`config.mk`:
```
export PLATFORM = ihp-sg13g2
export DESIGN_NAME = ahb2apb_bridge_flat
export DESIGN_NICKNAME = d
export VERILOG_FILES = /design/src/rtl/ahb2apb_pkg.sv /design/src/rtl/apb_if.sv /design/src/rtl/ahb2apb_bridge.sv /design/src/flat_wrapper.sv
export SDC_FILE = /design/constraint.sdc
export NUM_CORES = 1
export LEC_CHECK = 0
export ABC_AREA = 1
export BUFFER_PORTS_ARGS = -buffer_cell sg13g2_buf_2
export CORE_AREA = 24 24 110 177
export DETAILED_ROUTE_END_ITERATION = 8
export DIE_AREA = 0 0 134 201
export PLACE_DENSITY = 0.84
export SYNTH_ARGS = -nofsm -noshare
export SYNTH_HDL_FRONTEND = slang
export SYNTH_SLANG_ARGS = --single-unit
```
`constraint.sdc`:
```
create_clock -name CLK -period 0.8 [get_ports CLK]
set_input_delay 0.08 -clock CLK [delete_from_list [all_inputs] [get_ports CLK]]
set_output_delay 0.08 -clock CLK [all_outputs]
set_load 0.005 [all_outputs]
```
`src/rtl/ahb2apb_pkg.sv`:
```
// ahb2apb_pkg: shared state encoding, AHB encodings and the transfer legality check for the bridge
package ahb2apb_pkg;
  typedef enum logic [2:0] {IDLE, WDATA, SETUP, ACCESS, ERR1, ERR2} state_t;
  localparam logic [1:0] HTRANS_IDLE   = 2'd0;
  localparam logic [1:0] HTRANS_BUSY   = 2'd1;
  localparam logic [1:0] HTRANS_NONSEQ = 2'd2;
  localparam logic [1:0] HTRANS_SEQ    = 2'd3;
  localparam logic [2:0] HSIZE_BYTE    = 3'd0;
  localparam logic [2:0] HSIZE_HALF    = 3'd1;
  localparam logic [2:0] HSIZE_WORD    = 3'd2;
  localparam logic       HRESP_OKAY    = 1'b0;
  localparam logic       HRESP_ERROR   = 1'b1;
  // APB is word-wide: anything wider than a word, or not naturally aligned, cannot be forwarded
  function automatic logic illegal_xfer(input logic [1:0] addr, input logic [2:0] size);
    return size > HSIZE_WORD || (size == HSIZE_HALF && addr[0]) || (size == HSIZE_WORD && addr != 2'b00);
  endfunction
endpackage

```
`src/rtl/apb_if.sv`:
```
// apb_if: APB bus without PREADY/PSLVERR, every transfer is one SETUP plus one ACCESS cycle
interface apb_if;
  logic [31:0] PADDR;
  logic [31:0] PWDATA;
  logic [31:0] PRDATA;
  logic        PWRITE;
  logic        PSEL;
  logic        PENABLE;
  modport apb_m (output PADDR, PWDATA, PWRITE, PSEL, PENABLE, input PRDATA);
  modport apb_s (input PADDR, PWDATA, PWRITE, PSEL, PENABLE, output PRDATA);
endinterface

```
`src/rtl/ahb2apb_bridge.sv`:
```
// ahb2apb_bridge: AHB-lite slave turning each single transfer into one SETUP/ACCESS APB transfer
module ahb2apb_bridge
  import ahb2apb_pkg::*;
#(
  parameter logic [31:0] PADDR_MASK  = 32'h0000_FFFF,
  parameter bit          CHECK_ALIGN = 1'b1
) (
  input  logic        CLK,
  input  logic        nRST,
  input  logic        HSEL,
  input  logic [31:0] HADDR,
  input  logic        HWRITE,
  input  logic [1:0]  HTRANS,
  input  logic [2:0]  HSIZE,
  input  logic [31:0] HWDATA,
  input  logic        HREADY,
  output logic        HREADYOUT,
  output logic        HRESP,
  output logic [31:0] HRDATA,
  apb_if.apb_m        apbif
);
  state_t state, nxt, start;
  logic accept;
  // HREADYOUT is high exactly in the states able to take a new address phase
  assign accept = HSEL && HREADY && (HTRANS == HTRANS_NONSEQ || HTRANS == HTRANS_SEQ) && HREADYOUT;
  assign start  = (CHECK_ALIGN && illegal_xfer(HADDR[1:0], HSIZE)) ? ERR1 : HWRITE ? WDATA : SETUP;
  assign HRDATA = (state == ACCESS && !apbif.PWRITE) ? apbif.PRDATA : 32'h0;
  // next-state: accepting states branch on the new transfer, the rest walk a fixed sequence
  always_comb begin
    nxt = IDLE;
    unique case (state)
      IDLE, ACCESS, ERR2: nxt = accept ? start : IDLE;
      WDATA:              nxt = SETUP;
      SETUP:              nxt = ACCESS;
      ERR1:               nxt = ERR2;
      default:            nxt = IDLE;
    endcase
  end
  // state plus registered outputs decoded from the next state; APB address/data held between transfers
  always_ff @(posedge CLK) begin
    if (!nRST) begin
      state         <= IDLE;
      HREADYOUT     <= 1'b1;
      HRESP         <= HRESP_OKAY;
      apbif.PSEL    <= 1'b0;
      apbif.PENABLE <= 1'b0;
      apbif.PWRITE  <= 1'b0;
      apbif.PADDR   <= 32'h0;
      apbif.PWDATA  <= 32'h0;
    end else begin
      state         <= nxt;
      HREADYOUT     <= nxt == IDLE || nxt == ACCESS || nxt == ERR2;
      HRESP         <= (nxt == ERR1 || nxt == ERR2) ? HRESP_ERROR : HRESP_OKAY;
      apbif.PSEL    <= nxt == SETUP || nxt == ACCESS;
      apbif.PENABLE <= nxt == ACCESS;
      if (accept && start != ERR1) begin
        apbif.PADDR  <= HADDR & PADDR_MASK;
        apbif.PWRITE <= HWRITE;
      end
      if (state == WDATA) apbif.PWDATA <= HWDATA;
    end
  end
endmodule

```
`src/flat_wrapper.sv`:
```
// flat-port wrapper written by rule: the top's interface ports become plain ports
module ahb2apb_bridge_flat import ahb2apb_pkg::*;
#(
  parameter logic [31:0] PADDR_MASK  = 32'h0000_FFFF,
  parameter bit          CHECK_ALIGN = 1'b1
)
  (CLK, nRST, HSEL, HADDR, HWRITE, HTRANS, HSIZE, HWDATA, HREADY, HREADYOUT, HRESP, HRDATA, apbif_PADDR, apbif_PWDATA, apbif_PWRITE, apbif_PSEL, apbif_PENABLE, apbif_PRDATA);
  apb_if apbif_i ();
  input  logic CLK;
  input  logic nRST;
  input  logic HSEL;
  input  logic [31:0] HADDR;
  input  logic HWRITE;
  input  logic [1:0] HTRANS;
  input  logic [2:0] HSIZE;
  input  logic [31:0] HWDATA;
  input  logic HREADY;
  output logic HREADYOUT;
  output logic HRESP;
  output logic [31:0] HRDATA;
  output wire logic [$bits(apbif_i.PADDR)-1:0] apbif_PADDR;
  output wire logic [$bits(apbif_i.PWDATA)-1:0] apbif_PWDATA;
  output wire logic [$bits(apbif_i.PWRITE)-1:0] apbif_PWRITE;
  output wire logic [$bits(apbif_i.PSEL)-1:0] apbif_PSEL;
  output wire logic [$bits(apbif_i.PENABLE)-1:0] apbif_PENABLE;
  input wire logic [$bits(apbif_i.PRDATA)-1:0] apbif_PRDATA;
  assign apbif_PADDR = apbif_i.PADDR;
  assign apbif_PWDATA = apbif_i.PWDATA;
  assign apbif_PWRITE = apbif_i.PWRITE;
  assign apbif_PSEL = apbif_i.PSEL;
  assign apbif_PENABLE = apbif_i.PENABLE;
  assign apbif_i.PRDATA = apbif_PRDATA;
  ahb2apb_bridge #(.PADDR_MASK(PADDR_MASK), .CHECK_ALIGN(CHECK_ALIGN)) u_core (.CLK(CLK), .nRST(nRST), .HSEL(HSEL), .HADDR(HADDR), .HWRITE(HWRITE), .HTRANS(HTRANS), .HSIZE(HSIZE), .HWDATA(HWDATA), .HREADY(HREADY), .HREADYOUT(HREADYOUT), .HRESP(HRESP), .HRDATA(HRDATA), .apbif(apbif_i));
endmodule
```
==> flow_metrics.tcl, run 1 <==
set metrics [dict create \
    leakage_nw 366.1 \
    hp-class "input port to flip-flop" \
    synth_top_cells_by_area "dfrbpq_1 (54%), a21oi_1 (9.0%), o21ai_1 (9.0%)" \
    final.setup_skew_ns 0.002528 \
    cp_max_fo 6 \
    cts.path.max_buffers 2 \
    synth-main-ff-cell "dfrbpq_1" \
    outcome "finished, violations left" \
    die_x_um 134 \
    drive_above_1_share 0.4348 \
    required_ns 0.72 \
    num_io_pins 207 \
    irDropWorstVdd_mv 4.804 \
    slew_viol_final 0 \
    setup_ws_ns -0.2588 \
    area_growth_pct 59.82 \
    maxSlewHeadroom 0.9305 \
    arrival_ns 0.98 \
    powerDensity_nw_per_um2 789.0 \
    vias 2740 \
    cp_slowest_cell "dfrbpq_1" \
    diodes 0 \
    drt_iter0_markers 155 \
    antenna_found_initial 0 \
    initial_utilization 0.3889 \
    via_per_inst 4.582 \
    syn-instance-count 317 \
    grt-ovfl-total 0 \
    cts.sinks 54 \
    core_area_sq_um 12670 \
    die_y_um 201 \
    cp-end-kind "output port" \
    ant_nets 0 \
    cts_root_buf "buf_8" \
    max_freq_ghz 0.9444 \
    max_stage_delay_ns 0.18 \
    syn_area_sq_um 4926 \
    design_area_sq_um 7873 \
    crit_family "buffers and inverters" \
    synth.distinct_cells 22 \
    grt_pass1_wl_um 20820 \
    setup_violations 85 \
    busiest_layer "Metal2" \
    synth-seq-area-share 0.5370 \
    clk_pin_slew_ns 0.03 \
    crit_chain "inv_2, nand3_1, nand2b_2, buf_8, buf_8, nor2b_1, buf_2" \
    port_buffers 173 \
    drv_fanout 0 \
    cts_tree "built" \
    crit_path_start_kind "flip-flop" \
    ctsHtreeMaxLevel 3 \
    dpl_cell_area_sq_um 7143 \
    cts_buffers 9 \
    violations "setup timing" \
    grt_max_degree 9 \
    period_share 1.324 \
    use_metal2 0.1849 \
    wl_per_cell_um 25.07 \
    synthTopCellsByCount "dfrbpq_1 (54), inv_1 (54), a21oi_1 (49), o21ai_1 (49), nor2b_1 (34)" \
    yosysTopAreaCell "dfrbpq_1" \
    fillers 641 \
    totalWireLength_um 14990 \
    post-dp-hpwl_um 12640 \
    period_needed_ns 1.059 \
    place_congestion 0.6681 \
    ys_ff_latch 54 \
    grt_usage 0.07318 \
    hold_viol_final 0 \
    grtUsagemetal4 0.0008690 \
    nets 704 \
    cpMostUsedCell "buf_8" \
    clk_latency_ns 0.17 \
    taps 0 \
    die_area_sq_um 26930 \
    synth_warnings 1 \
    syn_area_per_cell_sq_um 15.54 \
    drc 0 \
    rsz0062_at_grt "yes" \
    worstMarginPinSlew_ns 0.1742 \
    grt_pass1_vias 2804 \
    drt_pass1_iterations 4 \
    total_power_mw 6.212 \
    worst-path-buf-inv 4 \
    synth_top_area_share 0.5370 \
    metal3_usage 0.1151 \
    max-cap-violations 0 \
    rows 39 \
    crit_type "flip-flop to output port" \
]
-- worst reg2reg max path, stage by stage, from the launching register on --
cell and delay, ns:
dfrbpq_1 0.18, buf_1 0.13, nor2_2 0.11, buf_1 0.09
buf_1 0.06, nor2_1 0.07, nor2b_1 0.13, nand2_1 0.07
nand2_1 0.03
-- cells in the final DEF (no fill, tap or decap), types with 2 or more instances in the layout --
cell type / n
nand3_1: 2
buf_1: 30
nand2_2: 10
nor2_1: 4
dfrbpq_2: 3
nor3_1: 2
nor2b_2: 14
inv_1: 55
dfrbpq_1: 51
buf_4: 2
buf_16: 4
nand2b_2: 3
nand2_1: 6
o21ai_1: 49
inv_2: 2
a21oi_1: 48
buf_2: 183
nor2_2: 8
tiehi: 54
tielo: 16
buf_8: 29
nor2b_1: 20
-- where the power goes --
group	total [mW]	switching, mW	internal (mW)
Sequential	3.92	0.0542	3.87
Clock	1.46	0.625	0.835
Combinational	0.828	0.365	0.462
-- per-stage QoR --
| stage | util | setup slack [ns] | hold slack [ns] | setup TNS, ns | cells |
|---|---|---|---|---|---|
| after floorplan | - | -0.007922 | 0.1795 | -0.09982 | 385 |
| after global placement | 0.5640 | -0.1245 | 0.2435 | -5.201 | 570 |
| after detailed placement | 0.5640 | -0.1720 | 0.2446 | -7.307 | 570 |
| after CTS | 0.6056 | -0.2636 | 0.05399 | -14.59 | 594 |
| after global routing | 0.6215 | -0.3226 | 0.05244 | -18.15 | 598 |
| final | 0.6215 | -0.2588 | 0.06803 | -12.75 | 598 |
-- cell families after synthesis --
group,count (synthesis),share of synthesized area
flip-flops,54,0.5370
other,2,0.002947
AO/OA/AOI/OAI,98,0.1805
AND/OR/NAND/NOR,71,0.1278
buffers and inverters,92,0.1517
-- what timing repair did --
item                       4_1_cts  5_1_grt
setup buffers                   14        8
resized for setup               21       36
setup endpoints to repair       85       86
pin swaps                        6        8
hold buffers                     0        0
-- final cells by class --
cell class | instances | area (sq um) | share of cell area
sequential | 54 | 2651 | 0.3367
timing repair buffer | 239 | 2560 | 0.3252
multi-input combinational | 169 | 1628 | 0.2067
tie | 70 | 508.0 | 0.06453
inverter | 55 | 303.0 | 0.03849
clock buffer | 9 | 212.3 | 0.02696
clock inverter | 2 | 10.89 | 0.001383
-- registers in the layout, indices dropped and copies added (netlist names) --
name / cells
u_core.HREADYOUT: 1
u_core.state: 2
u_core.apbif.PENABLE: 1
u_core.apbif.PSEL: 1
u_core.apbif.PADDR: 16
u_core.apbif.PWDATA: 32
u_core.apbif.PWRITE: 1
-- final timing paths --
kind                                       startpoint                endpoint  slack (ns)  depth (start not counted)
worst max register to register        u_core.state[2]        u_core.HREADYOUT       -0.19                          8
worst max-delay path                  u_core.state[2]              HRDATA[27]       -0.26                          7
worst min-delay path                        HWDATA[0]  u_core.apbif.PWDATA[0]        0.07                          3
worst min register to register  u_core.apbif.PADDR[7]   u_core.apbif.PADDR[7]        0.28                          2
-- per-layer routing --
metal	share of wire	routed length, um
Metal4	0.017	249
Metal2	0.52	7818
Metal3	0.46	6925
Metal5	0	0
(Power assumes the default switching activity.)
==> run 2: changes to the inputs <==
==> constraint.sdc (replaced) <==
create_clock -name CLK -period 0.8 [get_ports CLK]
set_input_delay 0.04 -clock CLK [delete_from_list [all_inputs] [get_ports CLK]]
set_output_delay 0.04 -clock CLK [all_outputs]
set_load 0.005 [all_outputs]
==> flow_metrics.tcl, run 2 (synthesized netlist as in run 1, its figures left out) <==
set metrics [dict create \
    grt_usage 0.07488 \
    grt_max_degree 9 \
    place_congestion 0.6699 \
    max_freq_ghz 0.9651 \
    cp_max_fo 8 \
    taps 0 \
    required_ns 0.76 \
    core_area_sq_um 12670 \
    totalWireLength_um 15660 \
    rows 39 \
    seq_area_sq_um 2651 \
    vias 2864 \
    post-dp-hpwl_um 12530 \
    total_power_mw 6.317 \
    leakage_nw 356.9 \
    wl_per_cell_um 26.14 \
    clk_latency_ns 0.17 \
    layout_common_cells "buf_2 (185), inv_1 (55), tiehi (54)" \
    wl_metal3_um 7043 \
    multiInputGateArea_sq_um 1671 \
    irDropWorstVdd_mv 14.31 \
    die_x_um 134 \
    cts.sinks 54 \
    fillers 626 \
    p_sw_mw 1.069 \
    num_io_pins 207 \
    initial_utilization 0.3889 \
    p_sw_frac 0.1692 \
    crit_type "flip-flop to output port" \
    ctsHtreeMaxLevel 3 \
    cts_tree "built" \
    intPower_mw 5.248 \
    p_seq_frac 0.621 \
    via_per_inst 4.781 \
    area_growth_pct 65.64 \
    hold_viol_final 0 \
    cts_buffers 9 \
    whs_ns 0.02661 \
    diodes 0 \
    worstMarginPinSlew_ns 0.1770 \
    drt_pass1_iterations 4 \
    max-cap-violations 0 \
    setup-tns-final_ns -12.89 \
    die_area_sq_um 26930 \
    die_y_um 201 \
    slew_viol_final 0 \
    violations "setup timing" \
    dpl_cell_area_sq_um 7080 \
    setup_ws_ns -0.2362 \
    antenna_found_initial 0 \
    maxSlewHeadroom 0.9294 \
    drc 0 \
    nets 705 \
    clk_pin_slew_ns 0.03 \
    wl_metal2_um 8015 \
    arrival_ns 1.00 \
    final.setup_skew_ns 0.001899 \
    period_needed_ns 1.036 \
    p_clk_frac 0.230 \
    drv_fanout 0 \
    powerDensity_nw_per_um2 774.2 \
    cts.path.max_buffers 2 \
    drive_above_1_share 0.4641 \
    wl_metal4_um 572 \
    ant_nets 0 \
    dp_slack_ns -0.1244 \
    grt_pass1_vias 2793 \
    outcome "finished, violations left" \
    setup_violations 86 \
    top_register "u_core.apbif.PWDATA" \
    cts_root_buf "buf_8" \
    grt_pass1_wl_um 21220 \
    reg.largest.list "u_core.apbif.PWDATA (32), u_core.apbif.PADDR (16), u_core.state (2)" \
    drt_iter0_markers 145 \
    p_comb_frac 0.149 \
    cp-end-kind "output port" \
    port_buffers 173 \
    period_share 1.295 \
    design_area_sq_um 8159 \
    largest_reg_flops 32 \
    hp-class "input port to flip-flop" \
    grt-ovfl-total 0 \
    rsz0062_at_grt "yes" \
    final_common_cell "buf_2" \
    crit_path_start_kind "flip-flop" \
]
[run 2: layer usage]
layer   vias up  share of wire  global-route usage
Metal4        2          0.037           0.0008690
Metal5        -         0.0018                   0
Metal3       95           0.45              0.1170
Metal1     1519              -                   -
Metal2     1248           0.51              0.1901
[run 2: final timing paths]
check | end | slack (ns) | cells after the start | startpoint
max | HRDATA[18] | -0.24 | 7 | u_core.state[2]
min reg2reg | u_core.apbif.PADDR[5] | 0.29 | 2 | u_core.apbif.PADDR[5]
max reg2reg | u_core.HREADYOUT | -0.18 | 11 | u_core.state[0]
min | u_core.apbif.PWDATA[24] | 0.03 | 3 | HWDATA[24]
[run 2: cell type report]
type,instances,share of cell area
Clock buffer,9,0.02602
Clock inverter,2,0.001334
Inverter,55,0.03847
Multi-Input combinational cell,169,0.2048
Sequential cell,54,0.3249
Tie cell,70,0.06226
Timing Repair Buffer,240,0.3422
[run 2: power by group through the flow]
stage | Sequential (mW) | Clock (mW) | Combinational (mW)
finish | 3.92 | 1.46 | 0.939
global route | 3.93 | 1.60 | 1.02
CTS | 3.92 | 1.50 | 0.866
detailed placement | 3.96 | 0 | 0.707
global placement | 3.95 | 0 | 0.682
floorplan | 3.95 | 0 | 0.338
[run 2: what timing repair did]
action	in CTS	in global routing
hold buffers	0	0
setup buffers	11	11
pin swaps	11	14
gates resized for setup	53	44
setup endpoints to repair	85	86
[run 2: stage by stage]
stage,utilization,cells
floorplan,-,385
global placement,0.5589,571
detailed placement,0.5589,571
CTS,0.6142,589
global route,0.6442,599
finish,0.6442,599
[run 2: critical path, cell delays in order (launching register included)]
cell and delay [ns]:
dfrbpq_2 0.19, inv_2 0.03, nand3_1 0.09, nand2b_2 0.16
buf_8 0.11, buf_16 0.08, nor2b_1 0.06, buf_2 0.10
==> run 3: changes to the inputs <==
- CORE_AREA: 24 24 110 177 -> 24 24 122 198
- CTS_BUF_LIST: unset -> sg13g2_buf_8
- DIE_AREA: 0 0 134 201 -> 0 0 146 222
- PLACE_DENSITY: 0.84 -> 0.66
- clock period: 0.8 -> 1.08 ns (I/O delays scaled with it)
==> flow_metrics.tcl, run 3 (synthesized netlist as in run 1, its figures left out) <==
set metrics [dict create \
    wl_per_cell_um 25.87 \
    max_freq_ghz 0.9988 \
    antenna_found_initial 0 \
    cp-end-kind "output port" \
    multiInputGateArea_sq_um 1526 \
    dpl_cell_area_sq_um 6860 \
    clk_pin_slew_ns 0.03 \
    max-cap-violations 0 \
    grt_pass1_wl_um 21210 \
    drv_fanout 0 \
    clk_latency_ns 0.18 \
    period_needed_ns 1.001 \
    rows 45 \
    max_stage_delay_ns 0.20 \
    cpMostUsedCell "buf_2" \
    place_congestion 0.7112 \
    taps 0 \
    design_area_sq_um 7152 \
    critPathCapture "HRDATA[27]" \
    die_y_um 222 \
    drt_pass1_iterations 4 \
    rsz0062_at_grt "yes" \
    dp_cells 557 \
    die_area_sq_um 32410 \
    timing.critical_path.from "u_core.apbif.PSEL" \
    grt_pass1_vias 2786 \
    whs_ns 0.03868 \
    layout_common_cells "buf_2 (187), inv_1 (55), dfrbpq_1 (54), tiehi (54)" \
    wl_metal3_um 6933 \
    grt_max_degree 9 \
    reg2reg_slack_ns 0.13 \
    ctsHtreeMaxLevel 3 \
    cp_slowest_cell "dfrbpq_1" \
    drt_iter0_markers 106 \
    setup-tns-final_ns 0 \
    core_area_sq_um 16660 \
    num_io_pins 207 \
    area_growth_pct 45.19 \
    diodes 0 \
    r2r_start "u_core.apbif.PSEL" \
    cts.sinks 54 \
    powerDensity_nw_per_um2 629.6 \
    cp_max_fo 8 \
    slew_viol_final 0 \
    arrival_ns 0.95 \
    reg2reg_to "u_core.apbif.PWDATA[26]" \
    drive_above_1_share 0.3783 \
    reg.largest.list "u_core.apbif.PWDATA (32), u_core.apbif.PADDR (16), u_core.state (2)" \
    finalNonFillerCells 571 \
    required_ns 1.03 \
    final.setup_skew_ns 0.003051 \
    fillers 1079 \
    outcome "completed" \
    totalWireLength_um 14770 \
    wl_metal2_um 7781 \
    crit_chain "nand3_1, nand2b_1, buf_4, buf_2, nor2b_1, buf_2" \
    cts_hold_buf 0 \
    dp_slack_ns 0.09891 \
    top_register "u_core.apbif.PWDATA" \
    setup_violations 0 \
    ant_nets 0 \
    grt-ovfl-total 0 \
    final_common_cell "buf_2" \
    via_per_inst 4.539 \
    wl_metal4_um 54 \
    port_buffers 173 \
    seq_area_sq_um 2645 \
    leakage_nw 625.9 \
    crit_type "flip-flop to output port" \
    cts.path.max_buffers 2 \
    maxSlewHeadroom 0.9200 \
    cts_buffers 9 \
    hp-class "input port to flip-flop" \
    crit_path_start_kind "flip-flop" \
    nets 677 \
    largest_reg_flops 32 \
    hold_viol_final 0 \
    drc 0 \
    reg2reg_depth 7 \
    die_x_um 146 \
    grt_usage 0.06165 \
    worstMarginPinSlew_ns 0.2006 \
    initial_utilization 0.2958 \
    irDropWorstVdd_mv 5.391 \
    vias 2592 \
    cts_tree "built" \
    setup_ws_ns 0.07876 \
    post-dp-hpwl_um 12820 \
    period_share 0.9271 \
    cts_root_buf "buf_8" \
]
-- run 3: cell types whose count changed in the layout (fill, tap and decap cells not counted), moves of 3 or more --
cell / previous run / this run
nor2_2: 11 / 5
nand2_1: 5 / 14
buf_8: 29 / 11
nor2b_2: 20 / 2
buf_4: 1 / 5
dfrbpq_1: 51 / 54
dfrbpq_2: 3 / 0
nor2b_1: 14 / 32
nor2_1: 1 / 7
buf_16: 10 / 0
buf_1: 24 / 18
nand2_2: 11 / 2
-- run 3: repair_timing --
action,CTS,global route
setup buffers,2,1
hold endpoints to repair,0,0
setup endpoints to repair,30,33
gates resized for setup,3,11
-- run 3: per-layer routing --
layer,global-route usage,share of wire,vias to the layer above
Metal3,0.1004,0.47,6
Metal4,0.001005,0.0037,0
Metal5,0,0,-
Metal1,-,-,1455
Metal2,0.1513,0.53,1131
-- run 3: layout make-up --
| class | count | share of cell area |
|---|---|---|
| sequential | 54 | 0.3699 |
| tie | 70 | 0.07103 |
| timing repair buffer | 212 | 0.2722 |
| multi-input combinational | 169 | 0.2133 |
| inverter | 55 | 0.04236 |
| clock buffer | 9 | 0.02968 |
| clock inverter | 2 | 0.001522 |
-- run 3: where the power goes --
group / switching (mW) / internal (mW)
clock: 0.486 / 0.619
sequential: 0.0385 / 2.86
combinational: 0.239 / 0.257
total: 0.763 / 3.74
-- run 3: critical path, delay by kind of cell, from the launching register on --
family                 cells  cell delay [ns]
buffers and inverters      3             0.29
DFF                        1             0.20
and+or+nand+nor            3             0.28
-- run 3: worst min path at each step --
stage	start	end	slack, ns	cells past startpoint
3_3_place_gp	HWDATA[19]	u_core.apbif.PWDATA[19]	0.22	3
2_1_floorplan	HWDATA[22]	u_core.apbif.PWDATA[22]	0.15	2
5_1_grt	HWDATA[10]	u_core.apbif.PWDATA[10]	0.02	3
6_report	HWDATA[9]	u_core.apbif.PWDATA[9]	0.04	3
3_5_place_dp	HWDATA[7]	u_core.apbif.PWDATA[7]	0.22	3
4_1_cts	HWDATA[7]	u_core.apbif.PWDATA[7]	0.02	3
-- run 3: through the flow --
step                      utilization  power [mW]
after floorplan                     -       3.176
after global placement         0.4119       3.407
after detailed placement       0.4119       3.420
after CTS                      0.4269       4.549
after global routing           0.4294       4.696
final                          0.4294       4.503
